<file path="src/rtl/mips_pkg.sv">
// Shared definitions for the single-cycle MIPS core: FSM encoding of the
// PC unit, datapath width, and opcode values shared with the control unit.
package mips_pkg;

  localparam int WORD_W = 32;

  typedef enum logic [1:0] {
    ST_BOOT = 2'd0,
    ST_RUN  = 2'd1,
    ST_HALT = 2'd2
  } pc_state_e;

  localparam logic [5:0] OP_RTYPE = 6'b000000;
  localparam logic [5:0] OP_LW    = 6'b100011;
  localparam logic [5:0] OP_SW    = 6'b101011;
  localparam logic [5:0] OP_BEQ   = 6'b000100;
  localparam logic [5:0] OP_ADDI  = 6'b001000;
  localparam logic [5:0] OP_J     = 6'b000010;

  function automatic logic is_word_aligned(input logic [WORD_W-1:0] addr);
    return (addr[1:0] == 2'b00);
  endfunction

endpackage

</file>
<file path="src/rtl/mips_next_pc.sv">
// Combinational next-PC selection: sequential, branch, jump and jump-register
// targets with priority jr > jump > taken branch > pc+4.
module mips_next_pc
  import mips_pkg::*;
(
  input  logic [WORD_W-1:0] i_pc,
  input  logic              i_branch,
  input  logic              i_zero,
  input  logic              i_jump,
  input  logic              i_jr,
  input  logic [WORD_W-1:0] i_sign_imm,
  input  logic [25:0]       i_instr_index,
  input  logic [WORD_W-1:0] i_jr_target,
  output logic [WORD_W-1:0] o_next_pc,
  output logic [WORD_W-1:0] o_pc_plus4
);

  logic [WORD_W-1:0] w_pc_plus4;
  logic [WORD_W-1:0] w_branch_tgt;
  logic [WORD_W-1:0] w_jump_tgt;

  assign w_pc_plus4   = i_pc + 32'd4;
  assign w_branch_tgt = w_pc_plus4 + (i_sign_imm << 2);
  assign w_jump_tgt   = {w_pc_plus4[31:28], i_instr_index, 2'b00};

  // Redirect priority mux
  always_comb begin
    o_next_pc = w_pc_plus4;
    if (i_jr) begin
      o_next_pc = i_jr_target;
    end else if (i_jump) begin
      o_next_pc = w_jump_tgt;
    end else if (i_branch && i_zero) begin
      o_next_pc = w_branch_tgt;
    end else begin
      o_next_pc = w_pc_plus4;
    end
  end

  assign o_pc_plus4 = w_pc_plus4;

endmodule

</file>
<file path="src/rtl/mips_pc_unit.sv">
// Program counter stage: BOOT/RUN/HALT control, PC register, misaligned
// jump-register trap and retired-instruction counter.
module mips_pc_unit
  import mips_pkg::*;
#(
  parameter logic [31:0] RESET_VECTOR = 32'h0000_0000,
  parameter int          CNT_W        = 32
) (
  input  logic             clk,
  input  logic             rst_n,
  input  logic             stall,
  input  logic             halt_req,
  input  logic             branch,
  input  logic             zero,
  input  logic             jump,
  input  logic             jr,
  input  logic [31:0]      sign_imm,
  input  logic [25:0]      instr_index,
  input  logic [31:0]      jr_target,
  output logic [31:0]      pc,
  output logic [31:0]      pc_plus4,
  output logic             pc_valid,
  output logic             halted,
  output logic             misalign,
  output logic [CNT_W-1:0] instr_count
);

  pc_state_e         r_state;
  logic [31:0]       r_pc;
  logic [CNT_W-1:0]  r_count;
  logic              r_misalign;
  logic [31:0]       w_next_pc;
  logic [31:0]       w_pc_plus4;

  mips_next_pc u_next_pc (
    .i_pc          (r_pc),
    .i_branch      (branch),
    .i_zero        (zero),
    .i_jump        (jump),
    .i_jr          (jr),
    .i_sign_imm    (sign_imm),
    .i_instr_index (instr_index),
    .i_jr_target   (jr_target),
    .o_next_pc     (w_next_pc),
    .o_pc_plus4    (w_pc_plus4)
  );

  // FSM, PC register, trap flag and retire counter
  always_ff @(posedge clk or negedge rst_n) begin
    if (!rst_n) begin
      r_state    <= ST_BOOT;
      r_pc       <= RESET_VECTOR;
      r_count    <= {CNT_W{1'b0}};
      r_misalign <= 1'b0;
    end else begin
      case (r_state)
        ST_BOOT: begin
          r_state <= ST_RUN;
        end
        ST_RUN: begin
          if (halt_req) begin
            r_state <= ST_HALT;
          end else if (stall) begin
            r_state <= ST_RUN;
          end else if (!is_word_aligned(w_next_pc)) begin
            // Faulting instruction stays on pc for the trap handler
            r_state    <= ST_HALT;
            r_misalign <= 1'b1;
          end else begin
            r_pc    <= w_next_pc;
            r_count <= r_count + CNT_W'(1);
          end
        end
        ST_HALT: begin
          r_state <= ST_HALT;
        end
        default: begin
          r_state <= ST_HALT;
        end
      endcase
    end
  end

  assign pc          = r_pc;
  assign pc_plus4    = w_pc_plus4;
  assign pc_valid    = (r_state == ST_RUN);
  assign halted      = (r_state == ST_HALT);
  assign misalign    = r_misalign;
  assign instr_count = r_count;

endmodule

</file>
<file path="config.mk">
export PLATFORM = ihp-sg13g2
export DESIGN_NAME = mips_pc_unit
export DESIGN_NICKNAME = d
export VERILOG_FILES = /design/src/rtl/mips_pkg.sv /design/src/rtl/mips_next_pc.sv /design/src/rtl/mips_pc_unit.sv
export SDC_FILE = /design/constraint.sdc
export NUM_CORES = 1
export LEC_CHECK = 0
export ABC_CLOCK_PERIOD_IN_PS = 8200
export BUFFER_PORTS_ARGS = -buffer_cell sg13g2_buf_2
export CORE_UTILIZATION = 55
export CTS_BUF_LIST = sg13g2_buf_4
export CTS_CLUSTER_DIAMETER = 50
export DETAILED_ROUTE_END_ITERATION = 10
export GPL_ROUTABILITY_DRIVEN = 0
export PLACE_DENSITY = 0.84
export REMOVE_ABC_BUFFERS = 1
export SYNTH_ARGS = -nofsm -noshare
export SYNTH_HDL_FRONTEND = slang
export SYNTH_SLANG_ARGS = --single-unit
</file>
<file path="constraint.sdc">
create_clock -name clk -period 8.2 [get_ports clk]
set_input_delay 0.41 -clock clk [delete_from_list [all_inputs] [get_ports clk]]
set_output_delay 0.41 -clock clk [all_outputs]
set_load 0.03 [all_outputs]
</file>
==> results.toml, run 1 <==
[cts]
cts_buffer_depth = 2
tritoncts.num_buffers = 17
cts_repair_resize_count = 0
postCtsSetupBuffers = 0
source_to_sink_clock_delay_at_the_later_pin_of_the_worst_skew_pair_ns = 0.29
clk_pin_slew_worst_paths_ns = 0.05
ctsHtreeMaxLevel = 4
cts-root-buf = "sg13g2_buf_4"
hold_fix_buffers_cts = 0
clock-sinks = 67
tritoncts = "built"

[pwr]
switching_power_w = 0.0003146
share_clk_of_total_power = 0.178
peakVddDrop_uv = 3545
seqPwrFrac = 0.499
cell_internal_power_w = 0.0006712
pwrdens_nw_per_um2 = 75.06
netSwitchingFraction = 0.3190
total_leakage_power_nw = 501.8
power.total_w = 0.0009863
p_comb_frac = 0.323

[timing]
timing.fmax_mhz = 294.9
slew_headroom = 0.8525
minimum_period_implied_by_the_final_worst_setup_slack_ns = 3.391
min_period_over_period = 0.4135
hold-worst-slack_ns = 0.2817
setup_skew_after_layout_ns = 0.01051
totalNegativeSetupSlack_ns = 0
rsz0062_at_grt = "no"
final_report_hold_violation_count = 0
tightest_slew_ns = 0.3697
slew_violations = 0
setup-violations-final = 0
fanout_violations = 1

[critical_path]
critical-path-top-cell-by-count = "sg13g2_o21ai_1"
worstReg2RegStart = "pc[5]$_DFFE_PN0P_"
crit_start = "pc[5]$_DFFE_PN0P_"
ff2ff_path_depth = 18
cp-endpoint = "pc[29]$_DFFE_PN0P_"
critical_path.max_fanout = 8
critPathKind = "flop to flop"
timing.rr.end = "pc[29]$_DFFE_PN0P_"
timing.critical_path.slowest_cell_delay_ns = 0.30
worst_ep_arrival_time_ns = 3.56
timing.critical_path.max_delay_family = "simple AND/OR/NAND/NOR gates"
r2r_setup_slack_ns = 4.81
cp_num_buf_inv = 1
worst_ep_required_time_ns = 8.36
crit_path_launch_type = "flop"
crit_path_cell_trace = "and4_1 -> and4_1 -> buf_1 -> xnor2_1 -> xnor2_1 -> a21oi_2 -> nand2_1 -> or2_1 -> o21ai_1 -> o21ai_1 -> nand4_1 -> nand3_1 -> o21ai_1 -> a21o_2 -> mux2_1 -> o21ai_1 -> mux2_1 -> nand4_1"
setup.worst_path.end_class = "flop"
slowest_cell_on_the_critical_path = "sg13g2_and4_1"
critical_path_cell_count = 18

[yosys]
synthesis.area_um2 = 11530
sequential_element_share_of_the_synthesized_area = 0.2847
post_synth.cell_area_avg_um2 = 13.07
post_synth_num_cell_types = 42
synth-seq-cells = 67
synthesis.instances = 882
ys_warn_count = 1

[floorplanning]
nWellTaps = 0
fp.dieW_um = 179.8
num_io_pins = 197
fp.dieArea_um2 = 32320
fp.coreArea_um2 = 20210
rows = 37
die-height_um = 179.8
start_util = 0.5706

[finish]
final_net_count = 1181
finalNonFillerCells = 1094
layout_common_cells = "sg13g2_buf_2, sg13g2_nand2_1, sg13g2_xnor2_1"
area_growth_syn_to_layout_pct = 13.96
fin_area_um2 = 13140
fraction_of_final_layout_cells_sized_beyond_drive_strength_1 = 0.2084
final_common_cell = "sg13g2_buf_2"
num-fill-cells = 1110
n_antenna_cell = 0

[drt]
drt_first_iter_violations = 517
wl_per_cell_um = 25.34
drt_wl_total_mm = 27.73
via_per_inst = 6.111
detailroute.via_count = 6685
ant_nets = 0
drc = 0
firstDrtPassIters = 4

[status]
failed_checks = "fanout limit"
result_of_the_run = "finished with violations"

[job]
drv_cap = 0

[global_routing]
number_of_antenna_violations_at_the_first_check_in_global_routing = 0
grt_pass1_wl_mm = 42.49
maximum_number_of_pins_on_one_net_before_global_route_repair = 17
globalRouteTotalUtil = 0.1131
grt_pass1_vias = 6570
global_route.overflow_total = 0

[placed_design]
cell_count_after_placement = 1064
port_buffers = 194
placedInstanceArea_um2 = 12820
detailedPlacementHpwl_mm = 22.61

[min_path]
worst_hold_path_type = "flop to flop"
[worst reg2reg max path: stages, from the launching register on]
cell and delay (ns):
sg13g2_dfrbpq_1 0.28, sg13g2_and4_1 0.28, sg13g2_and4_1 0.30, sg13g2_buf_1 0.19, sg13g2_xnor2_1 0.28, sg13g2_xnor2_1 0.14
sg13g2_a21oi_2 0.14, sg13g2_nand2_1 0.08, sg13g2_or2_1 0.12, sg13g2_o21ai_1 0.11, sg13g2_o21ai_1 0.13, sg13g2_nand4_1 0.14
sg13g2_nand3_1 0.18, sg13g2_o21ai_1 0.22, sg13g2_a21o_2 0.18, sg13g2_mux2_1 0.16, sg13g2_o21ai_1 0.13, sg13g2_mux2_1 0.19
sg13g2_nand4_1 0.04
[power groups by stage]
stage | Sequential [W] | Combinational [W] | Clock, W
2_1_floorplan | 0.000523 | 0.000174 | 0
3_3_place_gp | 0.000497 | 0.000309 | 0
3_5_place_dp | 0.000498 | 0.000315 | 0
4_1_cts | 0.000492 | 0.000316 | 0.000177
5_1_grt | 0.000496 | 0.000346 | 0.000190
6_report | 0.000493 | 0.000319 | 0.000175
[stage by stage]
| stage | setup WS (ns) | utilization |
|---|---|---|
| after floorplan | 4.996 | - |
| after global placement | 4.966 | 0.6346 |
| after detailed placement | 4.902 | 0.6346 |
| after CTS | 4.848 | 0.6503 |
| after global routing | 4.530 | 0.6503 |
| final | 4.809 | 0.6503 |
[sequential cells by signal (all words and copies together), names as in the netlist]
signal	flops
r_state	2
pc	32
misalign	1
instr_count	32
[per-layer routing]
metal	vias up	routed length, µm	GRT usage
Metal4	0	1019	0.003775
Metal1	3454	-	-
Metal5	-	0	0
Metal3	179	11350	0.1650
Metal2	3052	15360	0.2982
[synth_stat cells (all sizes together)]
cell type,number,area share
a22oi,7,0.0066
a221oi,15,0.019
mux4,1,0.0033
nor3,25,0.020
a21oi,68,0.054
and3,13,0.014
xnor2,90,0.11
nor2,84,0.054
mux2,6,0.0094
or3,4,0.0047
xor2,22,0.028
inv,49,0.024
and4,10,0.013
a21o,17,0.019
nand4,26,0.025
o21ai,87,0.068
nand2,93,0.059
or2,11,0.0090
buf,74,0.080
nor2b,12,0.0098
nand2b,22,0.017
and2,20,0.016
or4,2,0.0025
nor4,8,0.0085
nand3,44,0.035
nand3b,5,0.0055
dfrbpq,67,0.28
[how the worst min path moves through the flow]
stage | cells after the start | slack [ns] | endpoint | start
after detailed placement | 1 | 0.27 | instr_count[31]$_DFFE_PN0P_ | instr_count[31]$_DFFE_PN0P_
after global placement | 1 | 0.26 | instr_count[31]$_DFFE_PN0P_ | instr_count[31]$_DFFE_PN0P_
after CTS | 1 | 0.28 | instr_count[31]$_DFFE_PN0P_ | instr_count[31]$_DFFE_PN0P_
after floorplan | 1 | 0.30 | r_state[1]$_DFFE_PN0P_ | r_state[1]$_DFFE_PN0P_
after global routing | 1 | 0.30 | instr_count[31]$_DFFE_PN0P_ | instr_count[31]$_DFFE_PN0P_
final | 1 | 0.28 | instr_count[31]$_DFFE_PN0P_ | instr_count[31]$_DFFE_PN0P_
[logic make-up after synthesis]
logic type | after synthesis | synth area share
compound gates | 194 | 0.1668
xor+xnor | 112 | 0.1410
buf+inv | 123 | 0.1032
flops | 67 | 0.2847
mux | 7 | 0.01275
simple gates | 379 | 0.2916
[final cells by class]
type	count	area (µm²)	share of cell area
inverters	49	272.2	0.02071
multi-input cells	692	7058	0.5371
clock buffers	17	246.8	0.01878
flip-flops and latches	67	3282	0.2498
clock inverters	13	70.76	0.005385
repair buffers	256	2210	0.1682
No activity file was read; power rests on OpenSTA's default activity.
==> run 2: changes to the inputs <==
ABC_CLOCK_PERIOD_IN_PS = 3200   (was 8200)
clock period = 3.2 ns   (was 8.2 ns; I/O delays follow)
==> results.toml, run 2 (synthesis results as in run 1) <==
[cts]
cts-root-buf = "sg13g2_buf_4"
clock-sinks = 67
clk_pin_slew_worst_paths_ns = 0.05
tritoncts = "built"
ctsHtreeMaxLevel = 4
source_to_sink_clock_delay_at_the_later_pin_of_the_worst_skew_pair_ns = 0.28
tritoncts.num_buffers = 17
cts_buffer_depth = 2

[critical_path]
ff2ff_path_depth = 19
crit_path_launch_type = "flop"
worst_ep_required_time_ns = 3.35
critPathKind = "flop to flop"
worst_ep_arrival_time_ns = 3.17
setup.worst_path.end_class = "flop"
critical_path.max_fanout = 7
r2r_setup_slack_ns = 0.18

[timing]
setup_skew_after_layout_ns = 0.01074
fanout_violations = 1
hold-worst-slack_ns = 0.08763
tightest_slew_ns = 0.6340
timing.fmax_mhz = 331.6
minimum_period_implied_by_the_final_worst_setup_slack_ns = 3.015
slew_violations = 0
slew_headroom = 0.7471
min_period_over_period = 0.9423
final_report_hold_violation_count = 0
setup-violations-final = 0

[status]
failed_checks = "fanout limit"
result_of_the_run = "finished with violations"

[floorplanning]
nWellTaps = 0
fp.coreArea_um2 = 20210
start_util = 0.5706
fp.dieW_um = 179.8
num_io_pins = 197
rows = 37
die-height_um = 179.8
fp.dieArea_um2 = 32320

[finish]
final_common_cell = "sg13g2_buf_2"
area_growth_syn_to_layout_pct = 15.66
final_net_count = 1201
finalNonFillerCells = 1114
layout_common_cells = "sg13g2_buf_2, sg13g2_nand2_1, sg13g2_xnor2_1"
fraction_of_final_layout_cells_sized_beyond_drive_strength_1 = 0.2163
n_antenna_cell = 0

[drt]
drt_wl_total_mm = 27.45
via_per_inst = 5.996
drc = 0
wl_per_cell_um = 24.64
drt_first_iter_violations = 374
detailroute.via_count = 6680
ant_nets = 0
firstDrtPassIters = 5

[min_path]
worst_hold_path_type = "input pin to flop"
hold_depth = 3

[global_routing]
number_of_antenna_violations_at_the_first_check_in_global_routing = 0
globalRouteTotalUtil = 0.1114
global_route.overflow_total = 0
grt_pass1_vias = 6452
maximum_number_of_pins_on_one_net_before_global_route_repair = 17
grt_pass1_wl_mm = 41.94

[placed_design]
port_buffers = 194
cell_count_after_placement = 1073
detailedPlacementHpwl_mm = 22.55

[pwr]
p_comb_frac = 0.330
cell_internal_power_w = 0.001732
netSwitchingFraction = 0.3138
total_leakage_power_nw = 487.1
switching_power_w = 0.0007924
peakVddDrop_uv = 5568
pwrdens_nw_per_um2 = 189.3
share_clk_of_total_power = 0.172
seqPwrFrac = 0.498

[job]
drv_cap = 0
[run 2: cell types whose count changed in the layout (fill, tap and decap cells not counted), sizes merged]
cell | before | now
buf | 273 | 293
[run 2: timing repair]
item                                    4_1_cts  5_1_grt
setup buffers                                 0       11
hold buffers                                  0        0
gates resized for setup                       0        8
endpoints found under the setup margin        0        9
hold endpoints to repair                      0        0
[run 2: stage by stage]
| stage | setup slack, ns | TNS [ns] | total power [W] | area [µm²] | util |
|---|---|---|---|---|---|
| after global placement | 0.1975 | 0 | 0.002069 | 12890 | 0.6378 |
| after detailed placement | 0.1349 | 0 | 0.002084 | 12890 | 0.6378 |
| after CTS | 0.09879 | 0 | 0.002516 | 13210 | 0.6535 |
| after global routing | -0.05914 | -0.1547 | 0.002655 | 13340 | 0.6600 |
| after floorplan | -0.004246 | -0.004246 | 0.001787 | 10610 | - |
| final | 0.1847 | 0 | 0.002525 | 13340 | 0.6600 |
[run 2: layer usage]
| metal | routed length [µm] | GRT usage | vias up | part of all wire |
|---|---|---|---|---|
| Metal1 | - | - | 3488 | - |
| Metal2 | 15020 | 0.2913 | 3009 | 0.55 |
| Metal3 | 11260 | 0.1642 | 176 | 0.41 |
| Metal4 | 1132 | 0.003775 | 7 | 0.041 |
| Metal5 | 26 | 0 | - | 0.00095 |
[run 2: layout make-up]
type | instances | area (µm²)
inverter | 49 | 272.2
multi-input combinational | 692 | 7089
timing repair buffer | 276 | 2371
sequential | 67 | 3286
clock inverter | 13 | 70.76
clock buffer | 17 | 246.8
fill | 1123 | 6871
[run 2: power by group through the flow]
| stage | Clock (W) | Sequential [W] | Combinational, W |
|---|---|---|---|
| after floorplan | 0 | 0.00134 | 0.000445 |
| after detailed placement | 0 | 0.00127 | 0.000815 |
| after global routing | 0.000481 | 0.00126 | 0.000911 |
| after global placement | 0 | 0.00127 | 0.000801 |
| after CTS | 0.000443 | 0.00125 | 0.000819 |
| final | 0.000434 | 0.00126 | 0.000834 |
[run 2: critical path, cell delays in order (launching register included)]
cell             delay [ns]
sg13g2_dfrbpq_1        0.27
sg13g2_and4_1          0.21
sg13g2_and4_1          0.23
sg13g2_buf_1           0.17
sg13g2_xnor2_1         0.18
sg13g2_xnor2_1         0.15
sg13g2_a21oi_2         0.09
sg13g2_nand2_1         0.06
sg13g2_o21ai_1         0.06
sg13g2_a221oi_1        0.22
sg13g2_a21o_1          0.14
sg13g2_nand4_1         0.16
sg13g2_buf_2           0.14
sg13g2_nand4_1         0.06
sg13g2_and4_1          0.18
sg13g2_a22oi_1         0.07
sg13g2_nor4_1          0.21
sg13g2_xnor2_1         0.14
sg13g2_nand2b_1        0.07
sg13g2_a22oi_1         0.07
[run 2: path summary, 6_finish.rpt]
check,to,start
worst max-delay path,pc[31]$_DFFE_PN0P_,pc[14]$_DFFE_PN0P_
worst min-delay path,pc[10]$_DFFE_PN0P_,jr_target[10]
worst max register to register,pc[31]$_DFFE_PN0P_,pc[14]$_DFFE_PN0P_
worst min register to register,instr_count[9]$_DFFE_PN0P_,instr_count[9]$_DFFE_PN0P_
max in group asynchronous,pc[14]$_DFFE_PN0P_,rst_n
min in group asynchronous,instr_count[20]$_DFFE_PN0P_,rst_n
==> run 3: changes to the inputs <==
CORE_UTILIZATION = 50   (was 55)
PLACE_DENSITY = 0.78   (was 0.84)
==> results.toml, run 3 (synthesis results as in run 1) <==
[floorplanning]
fp.dieW_um = 186.9
start_util = 0.5173
nWellTaps = 0
num_io_pins = 197
die-height_um = 186.9
fp.dieArea_um2 = 34920
rows = 39
fp.coreArea_um2 = 22290

[critical_path]
worstReg2RegStart = "pc[6]$_DFFE_PN0P_"
timing.rr.end = "pc[30]$_DFFE_PN0P_"
crit_path_launch_type = "flop"
worst_ep_required_time_ns = 3.38
ff2ff_path_depth = 15
r2r_setup_slack_ns = 0.17
setup.worst_path.end_class = "flop"
critPathKind = "flop to flop"
critical_path.max_fanout = 7
worst_ep_arrival_time_ns = 3.20

[timing]
min_period_over_period = 0.9459
setup_skew_after_layout_ns = 0.009109
final_report_hold_violation_count = 0
fanout_violations = 1
minimum_period_implied_by_the_final_worst_setup_slack_ns = 3.027
hold-worst-slack_ns = 0.09574
setup-violations-final = 0
slew_headroom = 0.8717
timing.fmax_mhz = 330.4
tightest_slew_ns = 0.3218
slew_violations = 0

[job]
drv_cap = 0

[finish]
fraction_of_final_layout_cells_sized_beyond_drive_strength_1 = 0.2150
area_growth_syn_to_layout_pct = 16.08
n_antenna_cell = 0
multiInputGateArea_um2 = 7089
final-seq-area_um2 = 3284
layout.core_utilization = 0.6005
final_net_count = 1208
final_common_cell = "sg13g2_buf_2"
num-fill-cells = 1325
layout_common_cells = "sg13g2_buf_2, sg13g2_nand2_1, sg13g2_xnor2_1"
fin_area_um2 = 13380

[drt]
wl_metal4_um = 798
drt_first_iter_violations = 396
wl_metal2_mm = 15.32
drc = 0
ant_nets = 0
metal3_length_mm = 11.56
wl_per_cell_um = 24.69
via_per_inst = 5.922
firstDrtPassIters = 6
drt_wl_total_mm = 27.68
detailroute.via_count = 6639

[cts]
clk_pin_slew_worst_paths_ns = 0.05
hold_fix_buffers_cts = 0
ctsHtreeMaxLevel = 4
cts-root-buf = "sg13g2_buf_4"
tritoncts = "built"
clock-sinks = 67
cts_buffer_depth = 2
source_to_sink_clock_delay_at_the_later_pin_of_the_worst_skew_pair_ns = 0.29
tritoncts.num_buffers = 17

[global_routing]
globalRouteTotalUtil = 0.1023
grt_pass1_vias = 6479
global_route.overflow_total = 0
number_of_antenna_violations_at_the_first_check_in_global_routing = 0
maximum_number_of_pins_on_one_net_before_global_route_repair = 17
grt_pass1_wl_mm = 41.43

[pwr]
peakVddDrop_uv = 5401
total_leakage_power_nw = 608.9
power.total_w = 0.002524
pwrdens_nw_per_um2 = 188.6

[min_path]
min_to = "pc[15]$_DFFE_PN0P_"
hold_depth = 3
hp-start = "jr_target[15]"
worst_hold_path_type = "input pin to flop"

[placed_design]
placedInstanceArea_um2 = 12920
detailedPlacementHpwl_mm = 22.61
port_buffers = 194

[status]
failed_checks = "fanout limit"
result_of_the_run = "finished with violations"
[run 3: cell type report]
cell class	instances	share of cell area
inverters	49	0.02033
clock inverters	13	0.005287
clock buffers	17	0.01844
repair buffers	283	0.1810
flip-flops and latches	67	0.2454
multi-input cells	692	0.5296
[run 3: worst max-delay path, stage by stage, from the launching register on]
cell and delay (ns):
sg13g2_dfrbpq_1 0.24, sg13g2_and4_2 0.26, sg13g2_and4_2 0.24, sg13g2_and4_1 0.23
sg13g2_nand4_1 0.21, sg13g2_nor2_1 0.21, sg13g2_and2_1 0.15, sg13g2_buf_1 0.16
sg13g2_xnor2_1 0.22, sg13g2_and3_1 0.17, sg13g2_nand4_1 0.14, sg13g2_and4_1 0.14
sg13g2_nand3_1 0.07, sg13g2_mux4_1 0.24, sg13g2_nor4_1 0.16, sg13g2_a21o_1 0.10
[run 3: worst max path at each step]
stage	start	endpoint	slack [ns]
after floorplan	pc[6]$_DFFE_PN0P_	pc[29]$_DFFE_PN0P_	-0.004
after global placement	pc[6]$_DFFE_PN0P_	pc[29]$_DFFE_PN0P_	0.12
after detailed placement	pc[6]$_DFFE_PN0P_	pc[29]$_DFFE_PN0P_	0.06
after CTS	pc[6]$_DFFE_PN0P_	pc[29]$_DFFE_PN0P_	0.04
after global routing	pc[6]$_DFFE_PN0P_	pc[29]$_DFFE_PN0P_	-0.02
final	pc[6]$_DFFE_PN0P_	pc[30]$_DFFE_PN0P_	0.17
[run 3: per-layer routing]
metal   vias to the layer above  global-route usage  part of all wire
Metal1                     3491                   -                 -
Metal2                     3008              0.2648              0.55
Metal3                      140              0.1546              0.42
Metal4                        0            0.001155             0.029
Metal5                        -                   0                 0
[run 3: what timing repair did]
item | 4_1_cts | 5_1_grt
setup buffers | 0 | 14
gates resized for setup | 0 | 9
endpoints found under the setup margin | 0 | 5
hold endpoints to repair | 0 | 0
[run 3: per-stage QoR]
step                worst slack [ns]  instances   TNS (ns)
CTS                          0.03601       1107          0
floorplan                  -0.004246        808  -0.004246
global placement              0.1222       1077          0
global route                -0.02002       1121   -0.03887
finish                        0.1733       1121          0
detailed placement           0.06135       1077          0
[run 3: report_power, final]
group / switching, W / internal [W]
clock network: 0.000228 / 0.000206
registers: 0.0000504 / 0.00121
logic: 0.000512 / 0.000321
total: 0.000791 / 0.00173
